$ cat config.mk
export PLATFORM = ihp-sg13g2
export DESIGN_NAME = fnd_scan_controller
export DESIGN_NICKNAME = d
export VERILOG_FILES = /design/src/rtl/fnd_scan_controller.sv
export SDC_FILE = /design/constraint.sdc
export NUM_CORES = 1
export LEC_CHECK = 0
export ABC_AREA = 1
export BUFFER_PORTS_ARGS = -buffer_cell sg13g2_buf_1
export CAP_MARGIN = 5
export CORE_ASPECT_RATIO = 0.8
export CORE_MARGIN = 24
export CORE_UTILIZATION = 45
export DETAILED_ROUTE_END_ITERATION = 8
export PLACE_DENSITY_LB_ADDON = 0.05
export SYNTH_ARGS = -nofsm -noshare
export SYNTH_HDL_FRONTEND = slang
export SYNTH_SLANG_ARGS = --single-unit
$ cat constraint.sdc
create_clock -name i_clk -period 1.6 [get_ports i_clk]
set_clock_uncertainty 0.15 [all_clocks]
set_input_delay 0.32 -clock i_clk [delete_from_list [all_inputs] [get_ports i_clk]]
set_output_delay 0.32 -clock i_clk [all_outputs]
set_load 0.005 [all_outputs]
$ cat src/rtl/fnd_scan_controller.sv
// Time-multiplexed 8-digit common-anode FND scan controller with per-frame input snapshot.
// Optional leading-zero suppression is enabled by defining FND_LEADING_ZERO_BLANK_EN.
module fnd_scan_controller #(
    parameter int unsigned SCAN_DIV     = 100000,
    parameter int unsigned BLANK_CYCLES = 1000,
    parameter int unsigned BLINK_DIV    = 50000000
) (
    input  logic        i_clk,
    input  logic        i_reset_n,
    input  logic        i_enable,
    input  logic [31:0] i_digitData,
    input  logic [7:0]  i_dpMask,
    input  logic [7:0]  i_blinkMask,
    output logic [7:0]  o_fndCom,
    output logic [7:0]  o_fndFont,
    output logic [2:0]  o_digitPosition,
    output logic        o_frameStart
);

    localparam int unsigned SlotW  = (SCAN_DIV > 1) ? $clog2(SCAN_DIV) : 1;
    localparam int unsigned BlinkW = (BLINK_DIV > 1) ? $clog2(BLINK_DIV) : 1;

    localparam logic [SlotW-1:0]  SlotLast  = SlotW'(SCAN_DIV - 1);
    localparam logic [SlotW-1:0]  BlankLast = SlotW'(BLANK_CYCLES - 1);
    localparam logic [BlinkW-1:0] BlinkLast = BlinkW'(BLINK_DIV - 1);

    typedef enum logic [1:0] {
        StIdle,
        StBlank,
        StDrive
    } state_e;

    state_e            state;
    logic [SlotW-1:0]  slot_cnt;
    logic [2:0]        position;
    logic [BlinkW-1:0] blink_cnt;
    logic              blink_off;
    logic [31:0]       snap_data;
    logic [7:0]        snap_dp;
    logic [7:0]        snap_blink;

    logic [7:0]        suppress;
    logic [3:0]        cur_nibble;
    logic [7:0]        drive_com;
    logic [7:0]        drive_font;

    function automatic logic [6:0] hex_seg(input logic [3:0] v);
        logic [6:0] seg;
        case (v)
            4'h0:    seg = 7'h40;
            4'h1:    seg = 7'h79;
            4'h2:    seg = 7'h24;
            4'h3:    seg = 7'h30;
            4'h4:    seg = 7'h19;
            4'h5:    seg = 7'h12;
            4'h6:    seg = 7'h02;
            4'h7:    seg = 7'h78;
            4'h8:    seg = 7'h00;
            4'h9:    seg = 7'h10;
            4'hA:    seg = 7'h08;
            4'hB:    seg = 7'h03;
            4'hC:    seg = 7'h46;
            4'hD:    seg = 7'h21;
            4'hE:    seg = 7'h06;
            default: seg = 7'h0E;
        endcase
        return seg;
    endfunction

`ifdef FND_LEADING_ZERO_BLANK_EN
    // Digit k is suppressed when it and every digit above it are zero; digit 0 always shows.
    always_comb begin
        logic zero_above;
        suppress   = 8'h00;
        zero_above = 1'b1;
        for (int k = 7; k >= 1; k--) begin
            zero_above  = zero_above & (snap_data[4*k +: 4] == 4'h0);
            suppress[k] = zero_above;
        end
    end
`else
    assign suppress = 8'h00;
`endif

    always_comb begin
        cur_nibble = snap_data[{position, 2'b00} +: 4];
        drive_com  = ~(8'h01 << position);
        drive_font = {~snap_dp[position], hex_seg(cur_nibble)};
        if ((blink_off && snap_blink[position]) || suppress[position]) begin
            drive_font = 8'hFF;
        end
    end

    assign o_digitPosition = position;

    always_ff @(posedge i_clk or negedge i_reset_n) begin
        if (!i_reset_n) begin
            state        <= StIdle;
            slot_cnt     <= '0;
            position     <= 3'd0;
            blink_cnt    <= '0;
            blink_off    <= 1'b0;
            snap_data    <= 32'h0;
            snap_dp      <= 8'h00;
            snap_blink   <= 8'h00;
            o_fndCom     <= 8'hFF;
            o_fndFont    <= 8'hFF;
            o_frameStart <= 1'b0;
        end else begin
            // Blink timebase runs in every state, including idle.
            if (blink_cnt == BlinkLast) begin
                blink_cnt <= '0;
                blink_off <= ~blink_off;
            end else begin
                blink_cnt <= blink_cnt + 1'b1;
            end

            o_frameStart <= 1'b0;

            if (!i_enable) begin
                state     <= StIdle;
                slot_cnt  <= '0;
                position  <= 3'd0;
                o_fndCom  <= 8'hFF;
                o_fndFont <= 8'hFF;
            end else begin
                case (state)
                    StIdle: begin
                        state        <= StBlank;
                        slot_cnt     <= '0;
                        position     <= 3'd0;
                        snap_data    <= i_digitData;
                        snap_dp      <= i_dpMask;
                        snap_blink   <= i_blinkMask;
                        o_frameStart <= 1'b1;
                        o_fndCom     <= 8'hFF;
                        o_fndFont    <= 8'hFF;
                    end
                    StBlank: begin
                        slot_cnt <= slot_cnt + 1'b1;
                        if (slot_cnt == BlankLast) begin
                            state     <= StDrive;
                            o_fndCom  <= drive_com;
                            o_fndFont <= drive_font;
                        end
                    end
                    StDrive: begin
                        if (slot_cnt == SlotLast) begin
                            state     <= StBlank;
                            slot_cnt  <= '0;
                            position  <= position + 3'd1;
                            o_fndCom  <= 8'hFF;
                            o_fndFont <= 8'hFF;
                            if (position == 3'd7) begin
                                snap_data    <= i_digitData;
                                snap_dp      <= i_dpMask;
                                snap_blink   <= i_blinkMask;
                                o_frameStart <= 1'b1;
                            end
                        end else begin
                            slot_cnt  <= slot_cnt + 1'b1;
                            o_fndCom  <= drive_com;
                            o_fndFont <= drive_font;
                        end
                    end
                    default: begin
                        state     <= StIdle;
                        o_fndCom  <= 8'hFF;
                        o_fndFont <= 8'hFF;
                    end
                endcase
            end
        end
    end

endmodule
$ cat ihp-sg13g2_excerpts/config.mk
# Some lines of ihp-sg13g2/config.mk
# A value set with ?= is a default, which the design's own settings replace.
export DONT_USE_CELLS += \
sg13g2_lgcp_1 \
sg13g2_sighold \
sg13g2_slgcp_1 \
sg13g2_dfrbp_2
export MIN_ROUTING_LAYER    ?= Metal2
export MAX_ROUTING_LAYER    ?= Metal5
$ cat ihp-sg13g2_excerpts/tech.lef
# Some lines of ihp-sg13g2/lef/sg13g2_tech.lef
LAYER Metal2
  TYPE ROUTING ;
  DIRECTION VERTICAL ;
  PITCH 0.48 ;
  WIDTH 0.20 ;
END Metal2
LAYER Metal3
  TYPE ROUTING ;
  DIRECTION HORIZONTAL ;
  PITCH 0.42 ;
  WIDTH 0.20 ;
END Metal3
LAYER Metal4
  TYPE ROUTING ;
  DIRECTION VERTICAL ;
  PITCH 0.48 ;
  WIDTH 0.20 ;
END Metal4
LAYER Metal5
  TYPE ROUTING ;
  DIRECTION HORIZONTAL ;
  PITCH 0.42 ;
  WIDTH 0.20 ;
END Metal5
# Some lines of ihp-sg13g2/lef/sg13g2_stdcell.lef
SITE CoreSite
  CLASS CORE ;
  SIZE 0.48 BY 3.78 ;
END CoreSite
$ cat ihp-sg13g2_excerpts/setRC.tcl
# Some lines of ihp-sg13g2/setRC.tcl
# kohm/um and pF/um, for estimates until the routed wires are extracted.
set_layer_rc -layer Metal2 -resistance 2.53519E-03 -capacitance 1.69121E-04
set_layer_rc -layer Metal3 -resistance 1.54329E-03 -capacitance 1.82832E-04
set_layer_rc -layer Metal4 -resistance 6.31424E-04 -capacitance 1.66454E-04
set_layer_rc -layer Metal5 -resistance 6.84051E-04 -capacitance 8.57431E-05
set_wire_rc -signal -resistance 2.07259E-03 -capacitance 1.73072E-04
set_wire_rc -clock -resistance 2.48603E-03 -capacitance 1.44812E-04
$ cat ihp-sg13g2_excerpts/cells.lib
/* Parts of the Liberty data used for synthesis and timing (excerpt, values as in the source). It
   holds, for a selection of cell families, the type with the most total area after synthesis (run
   1). Some cells of the worst setup path after layout (run 1) are included. Some of that path's
   arcs have their delay table, with only the index points near the path's slews and loads. Of an
   arc's conditions, only those that set its delay on the path are kept. Further tables are
   examples, with their first few index points only. Everything else is left out. */
/* ihp-sg13g2/lib/sg13g2_stdcell_typ_1p20V_25C.lib */
library (sg13g2_stdcell_typ_1p20V_25C) {
  delay_model : table_lookup;
  capacitive_load_unit (1,pf);
  leakage_power_unit : "1pW";
  time_unit : "1ns";
  voltage_unit : "1V";
  input_threshold_pct_fall : 50;
  input_threshold_pct_rise : 50;
  nom_temperature : 25;
  nom_voltage : 1.2;
  output_threshold_pct_fall : 50;
  output_threshold_pct_rise : 50;
  slew_lower_threshold_pct_fall : 20;
  slew_lower_threshold_pct_rise : 20;
  slew_upper_threshold_pct_fall : 80;
  slew_upper_threshold_pct_rise : 80;
  operating_conditions (sg13g2_stdcell_typ_1p20V_25C) {
    process : 1;
    temperature : 25;
    voltage : 1.2;
  }
  power_lut_template (POWER_7x7ds1) {
    variable_1 : input_transition_time;
    variable_2 : total_output_net_capacitance;
  }
  lu_table_template (TIMING_DELAY_7x7ds1) {
    variable_1 : input_net_transition;
    variable_2 : total_output_net_capacitance;
  }
  power_lut_template (passive_POWER_7x1ds1) {
    variable_1 : input_transition_time;
  }
  cell (sg13g2_buf_1) {
    area : 7.2576;
    pin (X) {
      direction : "output";
      function : "A";
      timing () {
        related_pin : "A";
        timing_sense : positive_unate;
        timing_type : combinational;
        cell_rise (TIMING_DELAY_7x7ds1) {
          index_1 ("0.0186, 0.0966, 0.174");
          index_2 ("0.001, 0.0234");
          values ( \
            "0.0497009, 0.115315", \
            "0.0829743, 0.149228", \
            "0.103788, 0.170779" \
          );
        }
      }
    }
    pin (A) {
      direction : "input";
      capacitance : 0.00226339;
    }
  }
  cell (sg13g2_buf_2) {
    area : 9.072;
    pin (X) {
      direction : "output";
      function : "A";
      timing () {
        related_pin : "A";
        timing_sense : positive_unate;
        timing_type : combinational;
        cell_rise (TIMING_DELAY_7x7ds1) {
          index_1 ("0.0186, 0.0966");
          index_2 ("0.001, 0.0468");
          values ( \
            "0.0560683, 0.126202", \
            "0.0935084, 0.164723" \
          );
        }
      }
    }
    pin (A) {
      direction : "input";
      capacitance : 0.00261926;
    }
  }
  cell (sg13g2_dfrbpq_1) {
    area : 48.9888;
    cell_leakage_power : 510.516;
    pin (Q) {
      direction : "output";
      function : "IQ";
    }
    pin (CLK) {
      direction : "input";
      capacitance : 0.00276968;
      internal_power () {
        rise_power (passive_POWER_7x1ds1) {
          index_1 ("0.0186, 0.0966, 0.174");
          values ( \
            "0.0110468, 0.0106605, 0.0106869" \
          );
        }
      }
    }
    pin (D) {
      direction : "input";
      capacitance : 0.00141962;
    }
    pin (RESET_B) {
      direction : "input";
      capacitance : 0.00508666;
    }
    ff (IQ,IQN) {
      clear : "RESET_B'";
      clocked_on : "CLK";
      next_state : "D";
    }
  }
  cell (sg13g2_dfrbpq_2) {
    area : 50.8032;
    pin (Q) {
      direction : "output";
      function : "IQ";
      timing () {
        related_pin : "CLK";
        timing_sense : non_unate;
        timing_type : rising_edge;
        cell_rise (TIMING_DELAY_7x7ds1) {
          index_1 ("0.0186, 0.0966, 0.174");
          index_2 ("0.001, 0.0468");
          values ( \
            "0.167479, 0.239245", \
            "0.205028, 0.276785", \
            "0.230715, 0.302456" \
          );
        }
      }
    }
    pin (CLK) {
      direction : "input";
      capacitance : 0.00277906;
    }
    pin (D) {
      direction : "input";
      capacitance : 0.00142328;
    }
    pin (RESET_B) {
      direction : "input";
      capacitance : 0.00513072;
    }
    ff (IQ,IQN) {
      clear : "RESET_B'";
      clocked_on : "CLK";
      next_state : "D";
    }
  }
  cell (sg13g2_inv_1) {
    area : 5.4432;
    cell_leakage_power : 63.0032;
    pin (Y) {
      direction : "output";
      function : "!(A)";
    }
    pin (A) {
      direction : "input";
      capacitance : 0.00286745;
    }
  }
  cell (sg13g2_mux2_1) {
    area : 18.144;
    cell_leakage_power : 246.339;
    pin (X) {
      direction : "output";
      function : "(!S*A0)+(S*A1)";
      internal_power () {
        related_pin : "S";
        rise_power (POWER_7x7ds1) {
          index_1 ("0.0186, 0.0966");
          index_2 ("0.001, 0.0234, 0.039");
          values ( \
            "0.00907677, 0.00945737, 0.00948487", \
            "0.00898543, 0.00934673, 0.00940513" \
          );
        }
      }
    }
    pin (A0) {
      direction : "input";
      capacitance : 0.00278055;
    }
    pin (A1) {
      direction : "input";
      capacitance : 0.00288461;
    }
    pin (S) {
      direction : "input";
      capacitance : 0.00505031;
    }
  }
  cell (sg13g2_xor2_1) {
    area : 14.5152;
    pin (X) {
      direction : "output";
      function : "(A^B)";
      timing () {
        related_pin : "B";
        timing_sense : positive_unate;
        timing_type : combinational;
        when : "!A";
        cell_rise (TIMING_DELAY_7x7ds1) {
          index_1 ("0.0186, 0.0966");
          index_2 ("0.001, 0.0234");
          values ( \
            "0.0748588, 0.203347", \
            "0.106176, 0.236836" \
          );
        }
      }
    }
    pin (A) {
      direction : "input";
      capacitance : 0.00574527;
    }
    pin (B) {
      direction : "input";
      capacitance : 0.00513561;
    }
  }
}
=== Cells and area after synthesis (run 1), for the excerpt's cell types ===
{| class="wikitable"
|+ Instances and area
! cell !! count !! area (um^2)
|-
| dfrbpq_1 || 114 || 5,584.7
|-
| mux2_1 || 48 || 870.9
|-
| inv_1 || 67 || 364.7
|-
| buf_1 || 11 || 79.8
|-
| xor2_1 || 4 || 58.1
|-
| buf_2 || 2 || 18.1
|-
| types not in the excerpt (24) || 291 || 2,726.6
|-
| total || 537 || 9,702.9
|}

=== Worst setup path after layout (run 1), arc by arc ===
With extracted wires. A load is pins plus wire; the timer also models wire resistance, so a delay can differ from the table's value at that load.

* Path type: flip-flop to flip-flop
* Clock arrival at the launching flip-flop: 0.3594 ns

{| class="wikitable"
|+ Arc by arc
! cell !! pins !! edge in and out !! wire delay to the input (ns) !! input slew (ns) !! fanout !! load capacitance (pF) !! arc delay (ns)
|-
| dfrbpq_2 || CLK->Q || rise->rise || 0.0000 || 0.0229 || 2 || 0.0106 || 0.1846
|-
| buf_1 || A->X || rise->rise || 0.0001 || 0.0357 || 1 || 0.0055 || 0.0702
|-
| buf_1 || A->X || rise->rise || 0.0001 || 0.0321 || 1 || 0.0050 || 0.0671
|-
| buf_1 || A->X || rise->rise || 0.0000 || 0.0300 || 1 || 0.0048 || 0.0659
|-
| buf_1 || A->X || rise->rise || 0.0000 || 0.0295 || 1 || 0.0059 || 0.0688
|-
| buf_1 || A->X || rise->rise || 0.0001 || 0.0335 || 1 || 0.0029 || 0.0616
|-
| buf_1 || A->X || rise->rise || 0.0000 || 0.0225 || 1 || 0.0054 || 0.0643
|-
| buf_1 || A->X || rise->rise || 0.0001 || 0.0314 || 1 || 0.0037 || 0.0631
|-
| buf_1 || A->X || rise->rise || 0.0000 || 0.0254 || 1 || 0.0046 || 0.0630
|-
| buf_1 || A->X || rise->rise || 0.0000 || 0.0283 || 1 || 0.0046 || 0.0643
|-
| buf_1 || A->X || rise->rise || 0.0001 || 0.0283 || 1 || 0.0043 || 0.0635
|-
| buf_1 || A->X || rise->rise || 0.0000 || 0.0273 || 1 || 0.0053 || 0.0660
|-
| buf_1 || A->X || rise->rise || 0.0001 || 0.0310 || 1 || 0.0034 || 0.0619
|-
| buf_1 || A->X || rise->rise || 0.0000 || 0.0240 || 1 || 0.0042 || 0.0613
|-
| buf_1 || A->X || rise->rise || 0.0000 || 0.0268 || 1 || 0.0056 || 0.0665
|-
| buf_1 || A->X || rise->rise || 0.0001 || 0.0320 || 1 || 0.0064 || 0.0714
|-
| buf_1 || A->X || rise->rise || 0.0001 || 0.0356 || 1 || 0.0033 || 0.0636
|-
| buf_1 || A->X || rise->rise || 0.0000 || 0.0239 || 1 || 0.0038 || 0.0601
|-
| buf_2 || A->X || rise->rise || 0.0000 || 0.0253 || 1 || 0.0073 || 0.0688
|-
| xor2_1 || B->X || rise->rise || 0.0001 || 0.0266 || 1 || 0.0026 || 0.0875
|}

* Data arrival time: 1.8038 ns
* Data required time: 1.6870 ns
* Path slack: -0.1168 ns

==> impl_results.md, run 1 <==
* Post-route design area at 0.0140 sq mm
* Non-Filler Instances at 855
* Gr ovfl total at 0
* Portion of the post-synthesis area used by sequential elements at 57.6%
* Final hold vios at 0
* Area after detailed placement at 0.0111 sq mm
* Worst hold path class: in -> reg
* Cell with the most instances after synthesis: dfrbpq_1
* Sink Count at about 110
* Metal3 WL post-DR at 9440 microns
* Final sum of negative setup slack at -0.212 ns
* Clock latency reported for the late side of the worst-skew pair at 0.36 ns
* Max H-tree Level at 5
* Global-route wire length before repair at 31700 microns
* Min Clock Period, post-route at 1.72 ns
* Slew at the pin closest to its max-slew limit at 0.221 ns
* Violated checks: fanout limit, setup timing
* Pre-CTS setup slack at -0.0785 ns
* Number of vias after detailed routing at 4718
* Weighted congestion at the end of routability-driven global placement at 0.508
* Cell chosen for the clock root: buf_8
* Input/output buffers at 70
* Number of nets in the synthesized netlist at around 590
* Slew margin rel. at 91.2%
* Cell area after technology mapping at 0.00970 sq mm
* Primary FF master, synth: dfrbpq_1
* CTS tree: built
* Final antenna diode count at 0
* Total placed cells including tap cells at 700
* Setup-failing EPs final at 6
* Maximum number of pins on one net before global-route repair at 17
* Final Worst Setup Slack at -0.117 ns
* Die boundary height at approximately 180 microns
* Site Rows at 34
* Filler cell count at around 1000
* Proportion of layout cells with a drive suffix above 1 at 20.0%
* Outcome: finished with violations
* Detailed-routed wire length on Metal4 at 394 microns
* YS warnings at 1
* Worst hold slack at 0.0159 ns
* Count of pins on the block boundary at a little over 70
* Max rail drop VDD at roughly 22 mV
* Max Cap Viol at 0
* Top-area cell type share of the netlist area at a little under three fifths
* Total Wirelength at between 20000 and 25000 microns
* Post-detailed-route DRC marker count at 0
* Estimated wirelength of the detail-placed design at around 15000 microns
* Via count of the first global-routing pass at around 5000
* Effective utilization at floorplan at between 40% and 50%
* Area of the core region at 0.0211 sq mm
* Worst setup path category: reg -> reg
* Area contributors post-synth: dfrbpq_1 (58%), mux2_1 (9.0%), inv_1 (3.8%), nor2_1 (3.7%), nand2_1 (3.3%)
* Number of max-fanout violations in the final report at 1
* Post-route clock period utilization at 107%
* Initial antenna violation count at 0
* Post-detailed-route wirelength per cell at 24.3 microns
* First-pass detailed-route iteration total at 4
* Nets@finish at approximately 890
* Maximum fanout along the worst path at 2
* Chip Width at between 200 and 250 microns
* Critical path required time at 1.69 ns
* Setup repair after global routing missed its margin: true
* Routed Antenna Nets at 0
* Pleak at 558 nW
* Number of well taps at 0
* Number of CTS-inserted buffers at 49
* PD cells at between 800 and 900 mW/mm^2
* Maximum clock rate at approximately 580 MHz
* Endpoint kind of the worst setup timing path: flip-flop
* Die area at roughly 0.038 sq mm
* Crit path arrival time at 1.80 ns
* FF-to-FF setup slack at -0.12 ns
* Kind of start point of the critical path: flip-flop
* Synth area leader: dfrbpq_1
* All-layer global routing usage at under 10%
* Synthesized area per cell at 18.1 sq um
* Max Slew Vio Count at 0
* Via-to-Cell Ratio at 5.52
* Clock-pin slew on the worst setup and hold paths at 0.02 ns
* Count of state elements after synthesis at 114
* Most used standard cells in the synthesized netlist: dfrbpq_1 (114), inv_1 (67), nor2_1 (49), mux2_1 (48), nand2_1 (44)
* Starting DRT DRC Count at between 200 and 250
* Clock Path Buffers at 3
* Area Overhead vs Synth at 44.4%
* Post-Syn Instances at 537
* Distinct cell type count after synthesis at 30
* Detailed-routing wirelength on Metal2 at 10900 microns
[layout by cell type (no fill, tap or decap), types with 12 or more instances in the layout]
| cell | netlist | layout |
|---|---|---|
| dlygate4sd3_1 | 0 | 41 |
| buf_1 | 11 | 187 |
| a21oi_1 | 26 | 20 |
| inv_2 | 4 | 15 |
| buf_8 | 0 | 47 |
| dfrbpq_1 | 114 | 107 |
| nand4_1 | 13 | 13 |
| buf_16 | 0 | 16 |
| nor2_1 | 49 | 35 |
| a22oi_1 | 13 | 13 |
| o21ai_1 | 29 | 29 |
| nand2_2 | 7 | 15 |
| nor3_1 | 23 | 17 |
| inv_1 | 67 | 69 |
| nor3_2 | 6 | 12 |
| nand3_1 | 30 | 30 |
| mux2_1 | 48 | 48 |
| nand2_1 | 44 | 36 |
| buf_2 | 2 | 23 |
| nor2_2 | 4 | 18 |
[metrics by stage]
stage | total power, W | utilization [%]
6_report | 0.0114 | 66.4
5_1_grt | 0.0119 | 66.4
4_1_cts | 0.0113 | 63.7
3_5_place_dp | 0.00696 | 52.5
3_3_place_gp | 0.00693 | 52.5
2_1_floorplan | 0.00626 | -
[logic make-up after synthesis]
group | after synthesis | share of synthesized area [%]
AO/OA/AOI/OAI | 77 | 7.92
XOR/XNOR | 13 | 1.94
buffers and inverters | 85 | 5.22
flip-flops | 114 | 57.6
multiplexers | 48 | 8.98
AND/OR/NAND/NOR | 200 | 18.4
[state kept, by name (all words and copies together), names as in the netlist, 3 cells and up]
register	cells
snap_data	32
blink_cnt	26
slot_cnt	17
o_fndCom	8
o_fndFont	8
snap_blink	8
snap_dp	8
o_digitPosition	3
[path summary, 6_finish.rpt]
path                                      start             to  cells past startpoint
min in group asynchronous             i_reset_n  snap_data[31]                      1
worst max register to register     blink_cnt[1]   blink_cnt[1]                     19
worst min-delay path            i_digitData[25]  snap_data[25]                      2
worst min register to register     blink_cnt[6]   blink_cnt[6]                      2
max in group asynchronous             i_reset_n    o_fndCom[2]                      3
worst max-delay path               blink_cnt[1]   blink_cnt[1]                     19
[worst max-delay path, cell delays in order (launching register included)]
cell,delay [ns]
dfrbpq_2,0.18
buf_1,0.07
buf_1,0.07
buf_1,0.07
buf_1,0.07
buf_1,0.06
buf_1,0.06
buf_1,0.06
buf_1,0.06
buf_1,0.06
buf_1,0.06
buf_1,0.07
buf_1,0.06
buf_1,0.06
buf_1,0.07
buf_1,0.07
buf_1,0.06
buf_1,0.06
buf_2,0.07
xor2_1,0.09
[routing by layer]
metal	track usage, %	up-vias	share of wire, %
Metal1	-	2553	-
Metal2	17.6	2106	53
Metal3	12.2	59	46
Metal5	0	-	0
Metal4	0	0	1.9
[power breakdown]
group | internal (W) | total (W) | switching [W]
Combinational | 0.00111 | 0.00209 | 0.000985
Sequential | 0.00490 | 0.00516 | 0.000262
Clock | 0.00299 | 0.00417 | 0.00118
[repair_timing]
action	in CTS	in global routing
setup endpoints to repair	58	75
hold buffers	35	6
endpoints found under the hold margin	35	6
setup buffers	17	36
resized for setup	15	64
pin swaps	10	23
[final cells by class]
type | instances | area (sq um) | area share [%]
inverter | 71 | 419 | 2.99
sequential | 114 | 5600 | 40.0
clock buffer | 50 | 1510 | 10.8
timing repair buffer | 268 | 2620 | 18.7
clock inverter | 14 | 76.2 | 0.544
multi-input combinational | 338 | 3790 | 27.1
(Power assumes the default switching activity.)
==> inputs of run 2 (changes only) <==
--- a/config.mk
+++ b/config.mk
@@ -12,7 +12,7 @@
 export CORE_MARGIN = 24
 export CORE_UTILIZATION = 45
 export DETAILED_ROUTE_END_ITERATION = 8
-export PLACE_DENSITY_LB_ADDON = 0.05
+export PLACE_DENSITY = 0.74
 export SYNTH_ARGS = -nofsm -noshare
 export SYNTH_HDL_FRONTEND = slang
 export SYNTH_SLANG_ARGS = --single-unit
==> run 2 against run 1 <==
The flow still finishes with violations (fanout limit, setup timing); wire length increased by 17%; setup slack improved by 0.0012 ns; non-clock buffer count decreased by 12; combinational power increased by 14%; global-route usage increased by 0.44 points; hold slack got worse by 0.0012 ns; utilization increased by 0.21 points; final cell count decreased by 1.5%; sequential share of layout area decreased by 0.090 points; sequential power increased by 1%; critical endpoint is now blink_cnt[25].
==> impl_results.md, run 2 (synthesized netlist as in run 1, its figures left out) <==
* Outcome: finished with violations
* Violated checks: fanout limit, setup timing
* Area of the core region at 0.0211 sq mm (unchanged)
* Post-detailed-route wirelength per cell at 28.8 microns (+19%)
* All-layer global routing usage at 7.71% (+0.44 points)
* Die boundary height at 179 microns (unchanged)
* Max H-tree Level at 5 (unchanged)
* Clock Path Buffers at 3 (unchanged)
* PD cells at 841 mW/mm^2 (+3.2%)
* Number of CTS-inserted buffers at 49 (unchanged)
* Largest registers: snap_data (32), blink_cnt (26), slot_cnt (17)
* Metal3 WL post-DR at 9990 microns (+5.8%)
* Maximum fanout along the worst path at 3 (+1)
* Final hold vios at 0 (unchanged)
* Max rail drop VDD at 25.7 mV (+17%)
* Slowest cell on crit path: dfrbpq_2
* Worst hold slack at 0.0147 ns (-0.00119 ns)
* Max reg flops at 32 (unchanged)
* Setup repair after global routing missed its margin: true
* Slew margin rel. at 89.7% (-1.5 points)
* Crit Reg-Reg Endpoint: blink_cnt[25]
* Destination of the critical timing path: blink_cnt[25]
* Number of max-fanout violations in the final report at 1 (unchanged)
* Cell occurring most often along the worst timing path: nor3_2
* Post-detailed-route DRC marker count at 0 (unchanged)
* Global-route wire length before repair at 33400 microns (+5.5%)
* Post-route clock period utilization at 107% (about the same)
* Effective utilization at floorplan at 46.0% (unchanged)
* Sink Count at 114 (unchanged)
* Detailed-routed wire length on Metal4 at 1560 microns (+300%)
* Final antenna diode count at 0 (unchanged)
* Site Rows at 34 (unchanged)
* Final sum of negative setup slack at -1.10 ns (-0.886 ns)
* Max Slew Vio Count at 0 (unchanged)
* Maximum clock rate at 583 MHz (about the same)
* Pleak at 581 nW (+4.2%)
* Detailed-routing wirelength on Metal2 at 12700 microns (+17%)
* Via-to-Cell Ratio at 6.22 (+13%)
* Total placed cells including tap cells at 692 (-1.1%)
* Number of vias after detailed routing at 5236 (+11%)
* Worst setup path category: reg -> reg
* Total Wirelength at 24300 microns (+17%)
* Critical path required time at 1.69 ns (about the same)
* Area Overhead vs Synth at 44.9%
* Clock-pin slew on the worst setup and hold paths at 0.02 ns (about the same)
* Most frequent cells in the layout: buf_1 (172), dfrbpq_1 (104), inv_1 (66)
* CTS tree: built
* Max Cap Viol at 0 (unchanged)
* FF-to-FF path depth at 12 (-7)
* Number of well taps at 0 (unchanged)
* Endpoint kind of the worst setup timing path: flip-flop
* Min Clock Period, post-route at 1.72 ns (-0.00123 ns)
* Die area at 0.0381 sq mm (unchanged)
* First-pass detailed-route iteration total at 4 (unchanged)
* Via count of the first global-routing pass at 4970 (-0.64%)
* Estimated wirelength of the detail-placed design at 15200 microns (+4.1%)
* Launch point of the worst path: blink_cnt[1]
* Worst reg2reg path startpoint: blink_cnt[1]
* Initial antenna violation count at 0 (unchanged)
* Non-Filler Instances at 842 (-1.5%)
* Most frequent standard cell in the layout excluding fill and tap cells: buf_1
* Crit path arrival time at 1.81 ns (about the same)
* Clock latency reported for the late side of the worst-skew pair at 0.37 ns (about the same)
* Series of cell instances along the critical path: nand2_2, nor3_2, nand4_1, nor3_2, nand3_1, buf_1, nor3_2, nand3_1, nor3_2, nand2_1, nand2_1, nor2b_2
* Slew at the pin closest to its max-slew limit at 0.259 ns (+0.0380 ns)
* Final Worst Setup Slack at -0.116 ns (+0.00123 ns)
* Proportion of layout cells with a drive suffix above 1 at 21.6% (+1.6 points)
* Maximum cell stage delay along the critical path at 0.19 ns (about the same)
* Post-route design area at 0.0141 sq mm (+0.32%)
* Nets@finish at 881 (-1.3%)
* Worst hold path class: in -> reg
* Starting DRT DRC Count at 361 (+72%)
* Weighted congestion at the end of routability-driven global placement at 0.508 (about the same)
* Routed Antenna Nets at 0 (unchanged)
* Setup-failing EPs final at 22 (+16)
* Kind of start point of the critical path: flip-flop
* Count of pins on the block boundary at 71 (unchanged)
* Register cell area after layout at 0.00560 sq mm (about the same)
* Filler cell count at 882 (-12%)
* Worst hold start: i_digitData[3]
* FF-to-FF setup slack at -0.12 ns (about the same)
* Gr ovfl total at 0 (unchanged)
* Cell chosen for the clock root: buf_8
* Biggest register: snap_data
* Area after detailed placement at 0.0110 sq mm (-1.0%)
* Area of the multi-input gates at 0.00382 sq mm (+0.77%)
* Input/output buffers at 70 (unchanged)
* Maximum number of pins on one net before global-route repair at 17 (unchanged)
* Chip Width at 212 microns (unchanged)
==> run 2: cell count changes in the layout (fill, tap and decap cells not counted), sizes merged <==
cell,delta
dlygate4sd3,+3
buf,-16
==> run 2: worst min-delay path by stage <==
stage / end / slack (ns) / cells after the start
after global placement: blink_cnt[6] / 0.13 / 2
after CTS: snap_dp[1] / 0.0007 / 2
final: snap_data[3] / 0.01 / 2
after global routing: snap_data[3] / -0.02 / 2
after detailed placement: blink_cnt[4] / 0.14 / 1
after floorplan: blink_cnt[0] / 0.09 / 1
==> run 2: per-stage QoR <==
stage	utilization, %	total power, W	setup slack (ns)
2_1_floorplan	-	0.00626	-0.169
3_3_place_gp	52.0	0.00682	-0.0371
3_5_place_dp	52.0	0.00693	-0.152
4_1_cts	63.2	0.0112	-0.100
5_1_grt	66.6	0.0122	-0.290
6_report	66.6	0.0118	-0.116
==> run 2: area by class of cell <==
type,count,share of cell area (%)
flip-flops and latches,114,39.9
multi-input cells,338,27.2
repair buffers,256,18.7
clock buffers,49,10.7
inverters,71,3.07
clock inverters,14,0.542
==> run 2: power breakdown <==
| group | switching (W) | internal (W) |
|---|---|---|
| sequential | 0.000311 | 0.00490 |
| combinational | 0.00116 | 0.00123 |
| clock | 0.00124 | 0.00299 |
| total | 0.00272 | 0.00911 |
==> run 2: repair_timing <==
item | 4_1_cts | 5_1_grt
hold buffers | 39 | 5
endpoints found under the setup margin | 58 | 75
cloned | 0 | 0
resized for setup | 14 | 90
endpoints found under the hold margin | 39 | 5
setup buffers | 14 | 33
pin swaps | 12 | 26
==> run 2: critical path: cells and delay by family (launching register included) <==
kind                   cells  cell delay (ns)
DFF                        1             0.19
and+or+nand+nor           11             1.14
buffers and inverters      1             0.11
==> run 2: per-layer routing <==
layer / vias up / track usage (%) / share of wire (%)
Metal2: 2460 / 19.6 / 52
Metal4: 8 / 0.142 / 6.4
Metal1: 2530 / - / -
Metal5: - / 0 / 0.11
Metal3: 238 / 12.0 / 41
==> inputs of run 3 (changes only) <==
--- a/config.mk
+++ b/config.mk
@@ -8,11 +8,14 @@
 export ABC_AREA = 1
 export BUFFER_PORTS_ARGS = -buffer_cell sg13g2_buf_1
 export CAP_MARGIN = 5
+export CELL_PAD_IN_SITES_DETAIL_PLACEMENT = 1
+export CELL_PAD_IN_SITES_GLOBAL_PLACEMENT = 1
 export CORE_ASPECT_RATIO = 0.8
 export CORE_MARGIN = 24
 export CORE_UTILIZATION = 45
 export DETAILED_ROUTE_END_ITERATION = 8
-export PLACE_DENSITY = 0.74
+export PLACE_DENSITY = 0.84
 export SYNTH_ARGS = -nofsm -noshare
 export SYNTH_HDL_FRONTEND = slang
 export SYNTH_SLANG_ARGS = --single-unit
+export TNS_END_PERCENT = 1
==> constraint.sdc (replaced) <==
create_clock -name i_clk -period 2.1 [get_ports i_clk]
set_clock_uncertainty 0.15 [all_clocks]
set_input_delay 0.42 -clock i_clk [delete_from_list [all_inputs] [get_ports i_clk]]
set_output_delay 0.42 -clock i_clk [all_outputs]
set_load 0.005 [all_outputs]
==> run 3 against run 2 <==
The run ends with fanout limit unresolved; count of clock-buffer cells in the layout unchanged; critical endpoint is now blink_cnt[23]; power is 28% lower; wire length is 4.5% lower; largest power group unchanged.
==> impl_results.md, run 3 (synthesized netlist as in run 1, its figures left out) <==
* Outcome: finished with violations
* Violated checks: fanout limit
* Min Clock Period, post-route at 2.05 ns (+0.333 ns)
* Critical path required time at 2.19 ns (+0.50 ns)
* Starting DRT DRC Count at 242 (-33%)
* Post-route design area at 0.0123 sq mm (-12%)
* Gr ovfl total at 0 (unchanged)
* All-layer global routing usage at 8.23% (+0.52 points)
* Worst hold path stage count at 2 (unchanged)
* Via-to-Cell Ratio at 6.28 (+0.95%)
* Area of the multi-input gates at 0.00367 sq mm (-3.9%)
* Maximum clock rate at 488 MHz (-16%)
* Setup repair after global routing missed its margin: true
* Max Cap Viol at 0 (unchanged)
* Cell chosen for the clock root: buf_8
* Post-route clock period utilization at 97.5% (-9.7 points)
* Register cell area after layout at 0.00559 sq mm (-0.26%)
* Post-detailed-route DRC marker count at 0 (unchanged)
* Routed Antenna Nets at 0 (unchanged)
* First-pass detailed-route iteration total at 4 (unchanged)
* Via count of the first global-routing pass at 4984 (+0.28%)
* Combinational share of power at 15.9% (-4.3 points)
* Die boundary height at 179 microns (unchanged)
* Post-detailed-route wirelength per cell at 31.7 microns (+10%)
* Max reg flops at 32 (unchanged)
* Filler cell count at 1337 (+52%)
* FF-to-FF setup slack at 0.05 ns (+0.17 ns)
* Area after detailed placement at 0.0105 sq mm (-4.3%)
* Maximum fanout along the worst path at 4 (+1)
* Clock latency reported for the late side of the worst-skew pair at 0.37 ns (about the same)
* CTS tree: built
* Final sum of negative setup slack at 0 ns (+1.10 ns)
* Setup-failing EPs final at 0 (-100%)
* Proportion of layout cells with a drive suffix above 1 at 13.0% (-8.6 points)
* Worst setup path category: reg -> reg
* Count of pins on the block boundary at 71 (unchanged)
* Weighted congestion at the end of routability-driven global placement at 0.509 (+0.32%)
* Area of the core region at 0.0211 sq mm (unchanged)
* Number of max-fanout violations in the final report at 1 (unchanged)
* Effective utilization at floorplan at 46.0% (unchanged)
* Max Slew Vio Count at 0 (unchanged)
* FF-to-FF path depth at 14 (+2)
* Slew at the pin closest to its max-slew limit at 0.478 ns (+0.219 ns)
* Clock share of power at 37.5% (+1.8 points)
* Total power after layout at 0.00848 W (-28%)
* Worst hold path class: in -> reg
* Most frequent standard cell in the layout excluding fill and tap cells: buf_1
* Worst reg2reg path startpoint: blink_cnt[1]
* Die area at 0.0381 sq mm (unchanged)
* Number of well taps at 0 (unchanged)
* Final antenna diode count at 0 (unchanged)
* Crit path arrival time at 2.14 ns (+0.33 ns)
* Endpoint kind of the worst setup timing path: flip-flop
* Switching component of the power at 0.00187 W (-31%)
* Nets@finish at 770 (-13%)
* Global-route wire length before repair at 35600 microns (+6.6%)
* Clock Path Buffers at 3 (unchanged)
* Estimated wirelength of the detail-placed design at 16100 microns (+5.8%)
* Number of vias after detailed routing at 4589 (-12%)
* Crit Reg-Reg Endpoint: blink_cnt[23]
* Largest registers: snap_data (32), blink_cnt (26), slot_cnt (17)
* Slew margin rel. at 80.9% (-8.7 points)
* Internal power at 0.00660 W (-28%)
* Biggest register: snap_data
* Worst hold start: i_blinkMask[0]
* Kind of start point of the critical path: flip-flop
* Net Sw Frac at 22.1% (-0.86 points)
* Final hold vios at 0 (unchanged)
* Initial antenna violation count at 0 (unchanged)
* Sink Count at 114 (unchanged)
* PD cells at 689 mW/mm^2 (-18%)
* Total Wirelength at 23200 microns (-4.5%)
* Clock-pin slew on the worst setup and hold paths at 0.02 ns (about the same)
* Maximum number of pins on one net before global-route repair at 17 (unchanged)
* Input/output buffers at 70 (unchanged)
* Most frequent cells in the layout: buf_1 (139), dfrbpq_1 (112), inv_1 (80)
* Sequential Power Share at 46.6% (+2.5 points)
* Total placed cells including tap cells at 647 (-6.5%)
* Non-Filler Instances at 731 (-13%)
* Site Rows at 34 (unchanged)
* Number of CTS-inserted buffers at 49 (unchanged)
* Pleak at 561 nW (-3.5%)
* Area Overhead vs Synth at 26.8%
* Max rail drop VDD at 6.34 mV (-75%)
* Sink of the worst hold path: snap_blink[0]
* Max H-tree Level at 5 (unchanged)
* Worst hold slack at 0.0919 ns (+0.0771 ns)
* Chip Width at 212 microns (unchanged)
[run 3: power groups by stage]
stage	combinational, W	clock, W	sequential [W]
floorplan	0.000893	0	0.00387
global placement	0.00120	0	0.00394
detailed placement	0.00128	0	0.00396
CTS	0.00133	0.00319	0.00395
global route	0.00148	0.00333	0.00399
finish	0.00134	0.00318	0.00395
[run 3: how the worst max path moves through the flow]
stage,start,endpoint,slack [ns],cells past startpoint
5_1_grt,blink_cnt[1],blink_cnt[23],-0.11,14
2_1_floorplan,blink_cnt[0],blink_cnt[25],0.33,11
3_5_place_dp,slot_cnt[1],slot_cnt[16],-0.01,15
6_report,blink_cnt[1],blink_cnt[23],0.05,14
4_1_cts,slot_cnt[1],slot_cnt[16],0.01,15
3_3_place_gp,blink_cnt[0],blink_cnt[25],0.14,11
[run 3: worst max-delay path, stage by stage (launching register included)]
cell and delay (ns):
dfrbpq_2 0.19, nand2_2 0.07, nor3_2 0.15, nand4_1 0.24, nor3_2 0.18, nand3_1 0.11, buf_4 0.11, nor2_2 0.10
nand2_2 0.08, nor3_2 0.16, nand2_2 0.08, nor2b_2 0.09, nand2b_1 0.12, nand2_2 0.06, nor2_2 0.05
[run 3: metrics by stage]
stage               utilization, %  worst slack, ns
global route                  58.3           -0.115
floorplan                        -            0.328
CTS                           57.4           0.0104
finish                        58.3           0.0515
detailed placement            49.8          -0.0104
global placement              49.8            0.139
[run 3: metal layers]
layer | vias up | global-route usage [%] | wire length, microns
Metal5 | - | 0 | 0
Metal4 | 0 | 0 | 400
Metal3 | 70 | 12.8 | 9960
Metal2 | 2213 | 21.2 | 12800
Metal1 | 2306 | - | -
[run 3: area by class of cell]
class,instances,share of cell area (%)
Sequential cell,114,45.4
Multi-Input combinational cell,338,29.8
Clock buffer,49,12.2
Timing Repair Buffer,145,8.69
Inverter,71,3.21
Clock inverter,14,0.619
[run 3: what timing repair did]
action	in CTS	in global routing
endpoints found under the setup margin	4	15
endpoints found under the hold margin	0	0
resized for setup	1	15
hold buffers	0	0
setup buffers	2	19
pin swaps	1	15
